$ cat src/rtl/muldiv_pkg.sv
// ---------------------------------------------------------------------------
// muldiv_pkg
// Shared definitions for the iterative multiply/divide sequencer and the
// execute-stage ALU decoder.
//   - operand width and iteration count
//   - operation codes carried on the request channel
//   - ALU opcodes (shared with the ALU decoder)
//   - sequencer state encoding
//   - result selection helper
// ---------------------------------------------------------------------------
package muldiv_pkg;

  localparam int WIDTH = 32;
  localparam int ITERS = 32;
  localparam int CNT_W = $clog2(ITERS);

  typedef enum logic [1:0] {
    OP_MUL   = 2'b00,
    OP_MULHU = 2'b01,
    OP_DIVU  = 2'b10,
    OP_REMU  = 2'b11
  } op_e;

  localparam logic [2:0] ALU_ADD = 3'b000;
  localparam logic [2:0] ALU_SUB = 3'b001;

  typedef enum logic [1:0] {
    ST_IDLE = 2'b00,
    ST_RUN  = 2'b01,
    ST_DONE = 2'b10
  } state_e;

  // The upper register holds acc (multiply) or rem (divide); the lower one
  // holds mq (multiply) or quot (divide). MULHU and REMU both want the upper
  // register, MUL and DIVU the lower one, so op bit 0 alone selects.
  function automatic logic [WIDTH-1:0] pick_result(input op_e op,
                                                   input logic [WIDTH-1:0] hi,
                                                   input logic [WIDTH-1:0] lo);
    return op[0] ? hi : lo;
  endfunction

endpackage

$ cat src/rtl/muldiv_sequencer_if.sv
// ---------------------------------------------------------------------------
// muldiv_sequencer_if
// Request/response handshake bundle between the execute stage and the
// multiply/divide sequencer.
//   in_valid/in_ready/in_op/in_a/in_b : operation request
//   out_valid/out_ready/out_data      : result return
// Modports:
//   master : execute stage side (issues requests, consumes results)
//   slave  : sequencer side
// ---------------------------------------------------------------------------
interface muldiv_sequencer_if;
  import muldiv_pkg::*;

  logic             in_valid;
  logic             in_ready;
  logic [1:0]       in_op;
  logic [WIDTH-1:0] in_a;
  logic [WIDTH-1:0] in_b;
  logic             out_valid;
  logic             out_ready;
  logic [WIDTH-1:0] out_data;

  modport master (
    output in_valid, in_op, in_a, in_b, out_ready,
    input  in_ready, out_valid, out_data
  );

  modport slave (
    input  in_valid, in_op, in_a, in_b, out_ready,
    output in_ready, out_valid, out_data
  );

endinterface

$ cat src/rtl/muldiv_sequencer.sv
// ---------------------------------------------------------------------------
// muldiv_sequencer
// Iterative unsigned multiply/divide controller that borrows the shared
// 32-bit ALU: 32 shift-add steps for MUL/MULHU, 32 restoring subtract steps
// for DIVU/REMU. One operation in flight at a time.
//
// Ports:
//   i_clk, i_rst      clock, asynchronous active-high reset
//   i_kill            synchronous abort (pipeline flush), highest priority
//   bus               request/response handshake (slave side)
//   o_busy            high in RUN or DONE; execute stage stalls and hands
//                     the ALU over to this block
//   o_alu_a, o_alu_b  ALU operands
//   o_alu_op          ALU opcode (ALU_ADD / ALU_SUB)
//   i_alu_result      ALU result, consumed in the same cycle
//   i_alu_u_slt       ALU unsigned less-than flag (valid for ALU_SUB)
//
// state   | meaning
// --------+-----------------------------------------------------------
// ST_IDLE | waiting for a request, in_ready high, ALU inputs zeroed
// ST_RUN  | one ALU step per cycle, r_cnt counts 0..ITERS-1
// ST_DONE | result held on out_data with out_valid until out_ready
// ---------------------------------------------------------------------------
module muldiv_sequencer
  import muldiv_pkg::*;
(
  input  logic             i_clk,
  input  logic             i_rst,
  input  logic             i_kill,
  muldiv_sequencer_if.slave bus,
  output logic             o_busy,
  output logic [WIDTH-1:0] o_alu_a,
  output logic [WIDTH-1:0] o_alu_b,
  output logic [2:0]       o_alu_op,
  input  logic [WIDTH-1:0] i_alu_result,
  input  logic             i_alu_u_slt
);

  state_e           r_state;
  state_e           w_state_nxt;
  op_e              r_op;
  logic [WIDTH-1:0] r_acc;     // acc for multiply, rem for divide
  logic [WIDTH-1:0] r_mq;      // mq for multiply, quot for divide
  logic [WIDTH-1:0] r_mcand;   // mcand for multiply, dvs for divide
  logic [WIDTH-1:0] r_out_data;
  logic [CNT_W-1:0] r_cnt;

  logic             w_is_div;
  logic             w_last;
  logic [WIDTH-1:0] w_step_a;
  logic [WIDTH-1:0] w_step_b;
  logic             w_carry;
  logic             w_ok;
  logic [WIDTH-1:0] w_acc_nxt;
  logic [WIDTH-1:0] w_mq_nxt;

  assign w_is_div = r_op[1];
  assign w_last   = (r_cnt == CNT_W'(ITERS - 1));

  assign bus.out_data = r_out_data;

  // Operands for the current step; only forwarded to the ALU while in RUN.
  always_comb begin
    if (w_is_div) begin
      w_step_a = {r_acc[WIDTH-2:0], r_mq[WIDTH-1]};
      w_step_b = r_mcand;
    end else begin
      w_step_a = r_acc;
      w_step_b = r_mq[0] ? r_mcand : '0;
    end
  end

  // Next datapath values from the ALU result.
  always_comb begin
    // Add overflowed iff the sum wrapped below its first operand.
    w_carry = (i_alu_result < w_step_a);
    // A set rem MSB means the shifted partial remainder is >= 2^32, which
    // always exceeds the divisor even though the 32-bit compare says otherwise.
    w_ok    = r_acc[WIDTH-1] | ~i_alu_u_slt;
    if (w_is_div) begin
      w_acc_nxt = w_ok ? i_alu_result : w_step_a;
      w_mq_nxt  = {r_mq[WIDTH-2:0], w_ok};
    end else begin
      w_acc_nxt = {w_carry, i_alu_result[WIDTH-1:1]};
      w_mq_nxt  = {i_alu_result[0], r_mq[WIDTH-1:1]};
    end
  end

  always_ff @(posedge i_clk or posedge i_rst) begin
    if (i_rst) r_state <= ST_IDLE;
    else       r_state <= w_state_nxt;
  end

  always_comb begin
    w_state_nxt   = r_state;
    bus.in_ready  = 1'b0;
    bus.out_valid = 1'b0;
    o_busy        = 1'b0;
    o_alu_a       = '0;
    o_alu_b       = '0;
    o_alu_op      = ALU_ADD;
    case (r_state)
      ST_IDLE: begin
        bus.in_ready = 1'b1;
        if (bus.in_valid) w_state_nxt = ST_RUN;
      end
      ST_RUN: begin
        o_busy   = 1'b1;
        o_alu_a  = w_step_a;
        o_alu_b  = w_step_b;
        o_alu_op = w_is_div ? ALU_SUB : ALU_ADD;
        if (w_last) w_state_nxt = ST_DONE;
      end
      ST_DONE: begin
        o_busy        = 1'b1;
        bus.out_valid = 1'b1;
        if (bus.out_ready) w_state_nxt = ST_IDLE;
      end
      default: w_state_nxt = ST_IDLE;
    endcase
    if (i_kill) w_state_nxt = ST_IDLE;
  end

  always_ff @(posedge i_clk or posedge i_rst) begin
    if (i_rst) begin
      r_op       <= OP_MUL;
      r_acc      <= '0;
      r_mq       <= '0;
      r_mcand    <= '0;
      r_cnt      <= '0;
      r_out_data <= '0;
    end else if (i_kill) begin
      // Partial results are simply abandoned; out_data keeps its last value.
      r_cnt <= '0;
    end else begin
      case (r_state)
        ST_IDLE: begin
          if (bus.in_valid) begin
            r_op  <= op_e'(bus.in_op);
            r_acc <= '0;
            r_cnt <= '0;
            if (bus.in_op[1]) begin
              r_mq    <= bus.in_a;
              r_mcand <= bus.in_b;
            end else begin
              r_mq    <= bus.in_b;
              r_mcand <= bus.in_a;
            end
          end
        end
        ST_RUN: begin
          r_acc <= w_acc_nxt;
          r_mq  <= w_mq_nxt;
          r_cnt <= r_cnt + CNT_W'(1);
          if (w_last) r_out_data <= pick_result(r_op, w_acc_nxt, w_mq_nxt);
        end
        default: ;
      endcase
    end
  end

endmodule
$ cat src/flat_wrapper.sv
// flat-port wrapper written by rule: the top's interface ports become plain ports
module muldiv_sequencer_flat import muldiv_pkg::*;
  (i_clk, i_rst, i_kill, o_busy, o_alu_a, o_alu_b, o_alu_op, i_alu_result, i_alu_u_slt, bus_in_valid, bus_in_op, bus_in_a, bus_in_b, bus_out_ready, bus_in_ready, bus_out_valid, bus_out_data);
  muldiv_sequencer_if bus_i ();
  input  logic i_clk;
  input  logic i_rst;
  input  logic i_kill;
  output logic o_busy;
  output logic [WIDTH-1:0] o_alu_a;
  output logic [WIDTH-1:0] o_alu_b;
  output logic [2:0] o_alu_op;
  input  logic [WIDTH-1:0] i_alu_result;
  input  logic i_alu_u_slt;
  input wire logic [$bits(bus_i.in_valid)-1:0] bus_in_valid;
  input wire logic [$bits(bus_i.in_op)-1:0] bus_in_op;
  input wire logic [$bits(bus_i.in_a)-1:0] bus_in_a;
  input wire logic [$bits(bus_i.in_b)-1:0] bus_in_b;
  input wire logic [$bits(bus_i.out_ready)-1:0] bus_out_ready;
  output wire logic [$bits(bus_i.in_ready)-1:0] bus_in_ready;
  output wire logic [$bits(bus_i.out_valid)-1:0] bus_out_valid;
  output wire logic [$bits(bus_i.out_data)-1:0] bus_out_data;
  assign bus_i.in_valid = bus_in_valid;
  assign bus_i.in_op = bus_in_op;
  assign bus_i.in_a = bus_in_a;
  assign bus_i.in_b = bus_in_b;
  assign bus_i.out_ready = bus_out_ready;
  assign bus_in_ready = bus_i.in_ready;
  assign bus_out_valid = bus_i.out_valid;
  assign bus_out_data = bus_i.out_data;
  muldiv_sequencer u_core (.i_clk(i_clk), .i_rst(i_rst), .i_kill(i_kill), .bus(bus_i), .o_busy(o_busy), .o_alu_a(o_alu_a), .o_alu_b(o_alu_b), .o_alu_op(o_alu_op), .i_alu_result(i_alu_result), .i_alu_u_slt(i_alu_u_slt));
endmodule
$ cat config.mk
export PLATFORM = asap7
export DESIGN_NAME = muldiv_sequencer_flat
export DESIGN_NICKNAME = d
export VERILOG_FILES = /design/src/rtl/muldiv_pkg.sv /design/src/rtl/muldiv_sequencer_if.sv /design/src/rtl/muldiv_sequencer.sv /design/src/flat_wrapper.sv
export SDC_FILE = /design/constraint.sdc
export NUM_CORES = 1
export LEC_CHECK = 0
export BUFFER_PORTS_ARGS = -buffer_cell BUFx2_ASAP7_75t_R
export CORE_MARGIN = 1.5
export CORE_UTILIZATION = 40
export CORNER = BC
export CTS_CLUSTER_DIAMETER = 40
export DETAILED_ROUTE_END_ITERATION = 10
export HOLD_SLACK_MARGIN = 8.0
export PLACE_DENSITY = 0.67
export SLEW_MARGIN = 5
export SYNTH_ARGS = -nofsm -noshare
export SYNTH_HDL_FRONTEND = slang
export SYNTH_SLANG_ARGS = --single-unit
$ cat constraint.sdc
# times in ps, capacitances in fF
create_clock -name i_clk -period 370 [get_ports i_clk]
set_input_delay 37 -clock i_clk [delete_from_list [all_inputs] [get_ports i_clk]]
set_output_delay 37 -clock i_clk [all_outputs]
set_load 1 [all_outputs]
==> summary.txt, run 1 <==
STA
  – Fmax: 2782 MHz
  – Minimum clock period: 359.4 ps
  – Worst setup margin: 10.55 ps
  – Worst Tran Pin Value: 196.1 ps
  – Final setup fails: 0
  – Period Utilization, post-route: 0.9715
  – Setup Skew: 4.584 ps
  – Max_slew headroom: 0.3873
  – Max-slew violation count: 0
  – Hold Violations, Final: 0
  – Sum Neg Setup Slack: 0 ps
  – Final hold slack: 10.71 ps
  – RSZ-0062 raised after global routing: false

Floorplanning
  – Initial core utilization: 0.4062
  – I/O Pins: 206
  – Die area: 504.1 sq um
  – Horiz. Die Dim: 22.45 microns
  – Row count: 71
  – Core Area: 372.7 sq um
  – Die Ht: 22.45 microns

Synthesis
  – Unique masters post-synth: 35
  – Post-synth ARST share: 1.000
  – Number of warning messages in the yosys log: 1
  – Ys flop type: DFFASRHQNx1
  – Syn Inst Count: 1206
  – Yosys reg bits: 137
  – Area contributors post-synth: DFFASRHQNx1 (34%), NAND2x1 (8.7%), OA211x2 (8.2%), AO21x1 (7.7%), OA21x2 (5.4%)
  – Syn_area_per_cell: 0.1255 sq um
  – Post-synth top area share: 0.3431
  – Largest area contributor in the synthesized netlist: DFFASRHQNx1
  – Seq/Total Area, Yosys: 0.3431
  – Post-Syn Area: 151.4 sq um

Place
  – Hpwl dp: 2927 microns
  – Port bufs: 203
  – Placement Setup Slack: 69.90 ps
  – GPL Wtd Cong: 0.5776

Worst setup path
  – Cell mode on critical path: BUFx3
  – CP Launch Type: flip-flop
  – Worst path arrival time: 322 ps
  – Slowest CP cell: BUFx3
  – FF-to-FF setup slack: 48 ps
  – Slowest stage delay, CP: 53 ps
  – Req. time, crit path: 333 ps
  – CP max FO: 58
  – Stages on worst setup path: 6
  – R2R cell count: 10
  – Critical path buffers and inverters: 4
  – Kind of cell adding the most delay to the critical path: buffers and inverters
  – Crit. End Element: output port
  – WS Path Type: flip-flop to output port
  – Crit-path cells: BUFx6f -> BUFx3 -> AO21x1 -> BUFx3 -> NOR2x1 -> BUFx2

Pwr
  – Seq pwr share: 0.308
  – Net Sw Power: 0.0008730 W
  – Pwr/cell area: 12770 nW/um^2
  – LEAKAGE: 99.99 nW
  – Comb pwr share: 0.448
  – Sw frac: 0.3766
  – Internal power: 0.001445 W
  – Peak supply drop: 4.285 mV
  – Clock power frac: 0.244

Layout
  – Area grow syn2layout: 19.93%
  – FILL cells: 1980
  – Antenna diodes: 0
  – Flip-flop and latch area: 51.93 sq um
  – Nets@finish: 1665
  – Layout cell share with drive strength beyond 1: 0.4158
  – Multi-input logic area: 85.72 sq um
  – Post-layout util: 0.4871

CTS
  – Clock Latency Late Sink: 64 ps
  – Clk buf depth: 2
  – H-tree levels: 4
  – CTS root buf: BUFx4
  – Hold_buf cts: 76
  – Worst-path clk slew: 12 ps
  – CTS tree: done
  – PostCTS Resize Cnt: 0
  – TritonCTS Buffers: 17
  – Clk sinks: 137
  – Number of setup buffers added after CTS: 0

Global route
  – Vias in the first global route: 10887
  – Total Routing Usage GR: 0.09343
  – Pin count of the biggest net entering global routing: 67
  – Grt total ovfl: 0
  – Global-route wire length before repair: 6099 microns

Drt
  – WL/cell: 2.349 microns
  – Vias per inst: 7.429
  – Post-route ant nets: 0
  – Initial DRC Count: 440
  – Total number of vias: 12740
  – Final wirelength: 4029 microns
  – DRT Pass-1 Iters: 4
  – DRC viols: 0

Hold path
  – Hold Crit Class: input pin to flip-flop
  – Hold Path Stages: 4

Status
  – Status: finished, final reports clean

Flow run
  – # Max-Cap Violations: 0
-- logic make-up after synthesis --
kind of cell / count (synthesis) / share of synthesized area
compound gates: 436 / 0.3167
xor+xnor: 32 / 0.03410
fa+ha+maj: 22 / 0.01907
buf+inv: 241 / 0.09054
flops: 137 / 0.3431
other cells: 2 / 0.0005779
simple gates: 336 / 0.1959
-- power groups by stage --
stage	registers [W]	clock network (W)	logic, W
floorplan	0.000699	0	0.000874
CTS	0.000711	0.000571	0.00103
global route	0.000719	0.000593	0.00108
detailed placement	0.000721	0	0.00101
finish	0.000713	0.000566	0.00104
global placement	0.000722	0	0.00101
-- cell usage in the layout, fill, tap and decap left out, types with 2 or more instances in the layout --
cell type | synthesis | routed
AND2x2 | 68 | 68
AND3x1 | 6 | 5
AND4x1 | 6 | 6
AND5x1 | 2 | 2
AO21x1 | 133 | 133
AO221x1 | 34 | 34
AO22x1 | 2 | 2
AOI211x1 | 2 | 2
AOI21x1 | 37 | 37
BUFx10 | 0 | 16
BUFx12 | 0 | 2
BUFx2 | 100 | 281
BUFx3 | 3 | 18
BUFx6f | 1 | 5
DFFASRHQNx1 | 137 | 137
INVx1 | 136 | 134
INVx2 | 1 | 2
INVx3 | 0 | 6
INVx4 | 0 | 4
MAJx2 | 22 | 22
NAND2x1 | 150 | 149
NOR2x1 | 88 | 88
OA211x2 | 107 | 107
OA21x2 | 80 | 80
OAI21x1 | 6 | 6
OAI22x1 | 32 | 32
OR2x2 | 6 | 6
OR3x1 | 6 | 6
OR4x1 | 2 | 2
TIEHIx1 | 1 | 137
TIELOx1 | 1 | 2
XNOR2x1 | 2 | 2
XNOR2x2 | 22 | 22
XOR2x2 | 8 | 8
-- flip-flops by register name (all words and copies together), names as in the netlist --
| register | flops |
|---|---|
| u_core.r_mcand | 32 |
| u_core.r_mq | 32 |
| u_core.r_state | 2 |
| u_core.r_cnt | 5 |
| u_core.bus.out_data | 32 |
| u_core.r_op | 2 |
| u_core.r_acc | 32 |
-- layer usage --
metal	routed length (microns)	vias to the layer above	global-route usage
M1	-	4663	-
M2	1771	7125	0.2553
M3	1678	849	0.1540
M4	461	103	0.03047
M5	118	0	0.02238
M6	0	0	0
M7	0	-	0
-- tightest hold or removal path, cell delays in order --
cell	delay, ps
BUFx2	14
NAND2x1	10
OA21x2	16
OAI22x1	7
-- per-stage QoR --
step	instances	instance area [sq um]	power (W)
after floorplan	1343	157.4	0.001573
after global placement	1607	171.0	0.001730
after detailed placement	1607	171.0	0.001734
after CTS	1714	181.5	0.002317
after global routing	1715	181.5	0.002395
final	1715	181.5	0.002318
-- area by class of cell --
cell class                      instances  share of cell area
Inverter                              137             0.03333
Clock inverter                         10            0.004498
Tie cell                              139             0.03349
Timing Repair Buffer                  303              0.1251
Multi-Input combinational cell        826              0.4722
Sequential cell                       137              0.2861
Clock buffer                           21             0.02249
Tap cell                              142             0.02281
-- final timing paths --
check / start / end
max in group asynchronous: i_rst / u_core.r_mq[17]
worst min-delay path: i_alu_result[28] / u_core.r_acc[27]
worst max-delay path: u_core.r_op[1] / o_alu_b[20]
worst min register to register: u_core.bus.out_data[0] / u_core.bus.out_data[0]
min in group asynchronous: i_rst / u_core.r_mcand[3]
worst max register to register: u_core.r_op[1] / u_core.bus.out_data[31]
-- Yosys cell counts, drive strengths merged (8+ instances only) --
master     instances
AND2              69
AO21             133
AO221             34
AOI21             37
BUF              104
DFFASRHQN        137
INV              137
MAJ               22
NAND2            150
NOR2              88
OA21              80
OA211            107
OAI22             32
XNOR2             24
XOR2               8
Note: power is estimated with default switching activity, not from simulation.
==> run 2, diff against run 1 <==
RECOVER_POWER = 100   (was not set)
==> run 2 against run 1 <==
Clock power is essentially flat. Register-to-register slack worse by 26 ps. Largest cell class unchanged. Combinational power is essentially flat. Die area is the same. Sequential cell count unchanged. Sequential share of layout area rose by 0.065 points. Wire length about the same. Cell area is 0.23% lower. Sequential power is essentially flat. Hold slack improved by 0.13 ps. Via count is 0.20% higher.
==> summary.txt, run 2 (synthesis results as in run 1) <==
Drt
  – Initial DRC Count: 427
  – Total number of vias: 12765
  – WL/cell: 2.349 microns
  – Final wirelength: 4028 microns
  – Vias per inst: 7.443
  – DRT Pass-1 Iters: 4
  – DRC viols: 0
  – Post-route ant nets: 0

Pwr
  – Internal power: 0.001448 W
  – LEAKAGE: 99.36 nW
  – Peak supply drop: 4.664 mV
  – Overall Power: 0.002319 W
  – Clock power frac: 0.244
  – Net Sw Power: 0.0008714 W
  – Comb pwr share: 0.448
  – Pwr/cell area: 12800 nW/um^2
  – Seq pwr share: 0.308
  – Sw frac: 0.3757

Hold path
  – Hold Crit Class: input pin to flip-flop

STA
  – Period Utilization, post-route: 0.9605
  – Max-slew violation count: 0
  – Setup Skew: 4.597 ps
  – Hold Violations, Final: 0
  – Sum Neg Setup Slack: 0 ps
  – Worst Tran Pin Value: 263.3 ps
  – Final setup fails: 0
  – RSZ-0062 raised after global routing: false
  – Max_slew headroom: 0.1772
  – Minimum clock period: 355.4 ps
  – Fmax: 2814 MHz

Floorplanning
  – Initial core utilization: 0.4062
  – I/O Pins: 206
  – Die area: 504.1 sq um
  – Row count: 71
  – Die Ht: 22.45 microns
  – Core Area: 372.7 sq um
  – Horiz. Die Dim: 22.45 microns

Status
  – Status: finished, final reports clean

CTS
  – CTS root buf: BUFx4
  – Clock Latency Late Sink: 64 ps
  – Clk buf depth: 2
  – Worst-path clk slew: 12 ps
  – TritonCTS Buffers: 17
  – PostCTS Resize Cnt: 0
  – Clk sinks: 137
  – H-tree levels: 4
  – CTS tree: done

Worst setup path
  – Req. time, crit path: 333 ps
  – CP max FO: 58
  – Crit. End Element: output port
  – CP Launch Type: flip-flop
  – Cell mode on critical path: BUFx3
  – Slowest stage delay, CP: 53 ps
  – Worst path arrival time: 318 ps
  – Slowest CP cell: BUFx3
  – Crit-path cells: BUFx6f -> BUFx3 -> AO21x1 -> BUFx3 -> NOR2x1 -> BUFx2
  – WS Path Type: flip-flop to output port

Layout
  – Antenna diodes: 0
  – Nets@finish: 1665
  – Commonest non-fill, non-tap cell in the layout: BUFx2
  – FILL cells: 1982
  – Area grow syn2layout: 19.66%
  – Most frequent cells in the layout: BUFx2 (294), NAND2x1 (150), DFFASRHQNx1 (137), TIEHIx1 (137), INVx1 (136)
  – Layout cell share with drive strength beyond 1: 0.4139

Global route
  – Pin count of the biggest net entering global routing: 67
  – Vias in the first global route: 10887
  – Grt total ovfl: 0
  – Total Routing Usage GR: 0.09343
  – Global-route wire length before repair: 6099 microns

Place
  – Hpwl dp: 2927 microns
  – Port bufs: 203
  – GPL Wtd Cong: 0.5776

Flow run
  – # Max-Cap Violations: 0
run 2: power by group through the flow:
stage	Combinational, W	Clock, W	Sequential [W]
floorplan	0.000874	0	0.000699
global placement	0.00101	0	0.000722
detailed placement	0.00101	0	0.000721
CTS	0.00103	0.000571	0.000711
global route	0.00108	0.000593	0.000720
finish	0.00104	0.000566	0.000714
run 2: cell type report:
type / instances / area, sq um / share of cell area
multi-input combinational: 826 / 85.66 / 0.4729
sequential: 137 / 51.93 / 0.2867
timing repair buffer: 303 / 22.41 / 0.1237
tie: 139 / 6.080 / 0.03357
inverter: 137 / 6.007 / 0.03316
tap: 142 / 4.141 / 0.02286
clock buffer: 21 / 4.082 / 0.02254
clock inverter: 10 / 0.8165 / 0.004508
run 2: worst max-delay path: cells and delay by family, from the launching register on:
| family | cells | cell delay, ps |
|---|---|---|
| DFF | 1 | 45 |
| buffers and inverters | 4 | 125 |
| and+or+nand+nor | 1 | 20 |
| AOI/OAI and AO/OA | 1 | 32 |
run 2: per-layer routing:
| metal | track usage | share of wire | routed length, microns |
|---|---|---|---|
| M2 | 0.2553 | 0.44 | 1771 |
| M3 | 0.1540 | 0.42 | 1680 |
| M4 | 0.03047 | 0.11 | 456 |
| M5 | 0.02238 | 0.030 | 120 |
| M6 | 0 | 0 | 0 |
| M7 | 0 | 0 | 0 |
run 2: timing repair:
item / in CTS / in global routing
hold endpoints to repair: 74 / 2
setup endpoints to repair: 0 / 0
hold buffers: 76 / 1
setup buffers: 0 / 0
run 2: final timing paths:
path,from,end,slack [ps],depth (start not counted)
setup reg to reg,u_core.r_op[1],u_core.bus.out_data[31],22,9
setup / recovery,u_core.r_op[1],o_alu_b[20],15,6
min in group asynchronous,i_rst,u_core.r_mcand[3],62,5
max in group asynchronous,i_rst,u_core.r_mq[17],115,6
hold reg to reg,u_core.bus.out_data[0],u_core.bus.out_data[0],40,1
hold / removal,i_alu_result[4],u_core.r_acc[3],11,4
run 2: stage by stage:
step           cell area [sq um]  instances  hold WS [ps]  setup slack [ps]    util
2_1_floorplan              157.4       1343         37.30             77.41       -
3_3_place_gp               171.0       1607         39.39             74.35  0.4589
3_5_place_dp               171.0       1607         39.88             69.90  0.4589
4_1_cts                    181.5       1714         8.052             5.386  0.4869
5_1_grt                    181.1       1715         8.312             5.826  0.4860
6_report                   181.1       1715         10.84             14.61  0.4860
==> run 3, diff against run 2 <==
CTS_CLUSTER_SIZE = 12   (was not set)
PLACE_DENSITY = not set   (was 0.67)
PLACE_DENSITY_LB_ADDON = 0.08   (was not set)
==> run 3 against run 2 <==
Setup slack gained 8.8 ps. Sequential cell count is the same. Non-clock buffer count shrank 1. Critical path type is now flip-flop to flip-flop. Global-route usage is 0.17 points higher. Sequential share of layout area decreased by 0.12 points. Clock skew is 0.33 ps lower. The run now ends with capacitance limit, slew limit unresolved. Highest routed layer unchanged. Utilization is 0.20 points higher. Hold slack improved by 1.2 ps. Combinational power about the same. Fmax is 2.5% higher.
==> summary.txt, run 3 (synthesis results as in run 1) <==
Worst setup path
  – R2R cell count: 8
  – Crit Reg-Reg Startpoint: u_core.r_acc[31]
  – R2r endpoint: u_core.bus.out_data[21]
  – FF-to-FF setup slack: 23 ps
  – CP Launch Type: flip-flop
  – CP max FO: 32
  – Crit. End Element: flip-flop
  – Worst path arrival time: 396 ps
  – WS Path Type: flip-flop to flip-flop
  – Req. time, crit path: 419 ps

Layout
  – Most frequent cells in the layout: BUFx2 (292), NAND2x1 (149), DFFASRHQNx1 (137), TIEHIx1 (137), INVx1 (136)
  – Nets@finish: 1664
  – Layout cell share with drive strength beyond 1: 0.4139
  – Multi-input logic area: 85.70 sq um
  – Area grow syn2layout: 20.15%
  – Flip-flop and latch area: 51.93 sq um
  – Design area: 181.9 sq um
  – Commonest non-fill, non-tap cell in the layout: BUFx2
  – Antenna diodes: 0
  – FILL cells: 2143
  – Post-route insts no fill: 1715

Drt
  – Post-route ant nets: 0
  – Vias per inst: 7.349
  – WL/cell: 2.377 microns
  – DRC viols: 0
  – DRT Pass-1 Iters: 5
  – Initial DRC Count: 355
  – Final wirelength: 4076 microns
  – Total number of vias: 12603

Hold path
  – Hold Crit Class: input pin to flip-flop
  – Hold Startpoint: i_alu_u_slt
  – Worst Hold End: u_core.r_acc[31]
  – Hold Path Stages: 3

STA
  – Max_slew headroom: -0.3329
  – Hold Violations, Final: 0
  – Worst Tran Pin Value: 426.5 ps
  – Setup Skew: 4.263 ps
  – Fmax: 2885 MHz
  – Sum Neg Setup Slack: 0 ps
  – Final setup fails: 0
  – Minimum clock period: 346.6 ps
  – Max-slew violation count: 65
  – RSZ-0062 raised after global routing: false
  – Period Utilization, post-route: 0.9368

Floorplanning
  – Horiz. Die Dim: 22.45 microns
  – Core Area: 372.7 sq um
  – Row count: 71
  – Die Ht: 22.45 microns
  – I/O Pins: 206
  – Initial core utilization: 0.4062
  – Die area: 504.1 sq um

CTS
  – Worst-path clk slew: 12 ps
  – TritonCTS Buffers: 17
  – PostCTS Resize Cnt: 0
  – Hold_buf cts: 78
  – Number of setup buffers added after CTS: 0
  – Clk sinks: 137
  – H-tree levels: 4
  – Clock Latency Late Sink: 63 ps
  – CTS tree: done
  – CTS root buf: BUFx4
  – Clk buf depth: 2

Pwr
  – Pwr/cell area: 13030 nW/um^2
  – Overall Power: 0.002370 W
  – Clock power frac: 0.261
  – Net Sw Power: 0.0008644 W
  – Internal power: 0.001505 W
  – Peak supply drop: 3.989 mV
  – Seq pwr share: 0.302
  – Comb pwr share: 0.437
  – LEAKAGE: 100.2 nW
  – Sw frac: 0.3648

Status
  – Violated checks: capacitance limit, slew limit
  – Status: finished with violations

Place
  – Post-DP Area: 171.3 sq um
  – Placed cells: 1605
  – GPL Wtd Cong: 0.5731
  – Hpwl dp: 2991 microns
  – Port bufs: 203

Global route
  – Vias in the first global route: 11022
  – Grt total ovfl: 0
  – Total Routing Usage GR: 0.09510
  – Global-route wire length before repair: 6215 microns
  – Pin count of the biggest net entering global routing: 89

Flow run
  – # Max-Cap Violations: 1
-- run 3: worst max-delay path by stage --
stage	cells past startpoint	startpoint	to	slack, ps
3_3_place_gp	10	u_core.r_op[1]	u_core.bus.out_data[31]	65
6_report	8	u_core.r_acc[31]	u_core.bus.out_data[21]	23
2_1_floorplan	1	i_rst	u_core.bus.out_data[0]	77
3_5_place_dp	10	u_core.r_op[1]	u_core.bus.out_data[31]	65
5_1_grt	8	u_core.r_acc[31]	u_core.bus.out_data[17]	13
4_1_cts	5	u_core.r_state[0]	o_alu_a[22]	41
-- run 3: per-stage QoR --
stage                       util  setup slack, ps  hold slack [ps]
after CTS                 0.4895            41.48            8.270
after floorplan                -            77.41            37.30
final                     0.4880            23.37            12.04
after detailed placement  0.4595            64.53            40.08
after global placement    0.4595            65.24            39.76
after global routing      0.4880            12.67            8.189
-- run 3: critical path, cell delays in order (launching register included) --
cell	delay [ps]
DFFASRHQNx1	54
NAND2x1	91
BUFx2	68
NAND2x1	10
OA211x2	29
AO21x1	23
NOR2x1	10
AO21x1	13
OA21x2	15
-- run 3: layer usage --
metal / GRT usage / vias to the layer above / routed length (microns) / share of wire
M1: - / 4662 / - / -
M2: 0.2534 / 7121 / 1805 / 0.44
M3: 0.1623 / 718 / 1745 / 0.43
M4: 0.03307 / 102 / 427 / 0.10
M5: 0.02072 / 0 / 99 / 0.024
M6: 0 / 0 / 0 / 0
M7: 0 / - / 0 / 0
-- run 3: power groups by stage --
stage / combinational (W) / sequential (W) / clock (W)
after global placement: 0.00101 / 0.000725 / 0
final: 0.00104 / 0.000716 / 0.000618
after detailed placement: 0.00101 / 0.000724 / 0
after floorplan: 0.000874 / 0.000699 / 0
after global routing: 0.00109 / 0.000723 / 0.000644
after CTS: 0.00103 / 0.000714 / 0.000626
-- run 3: layout make-up --
cell class,instances,share of cell area
Clock inverter,7,0.003367
Timing Repair Buffer,302,0.1239
Clock buffer,25,0.02670
Tie cell,139,0.03343
Multi-Input combinational cell,826,0.4712
Inverter,137,0.03303
Sequential cell,137,0.2856
Tap cell,142,0.02277
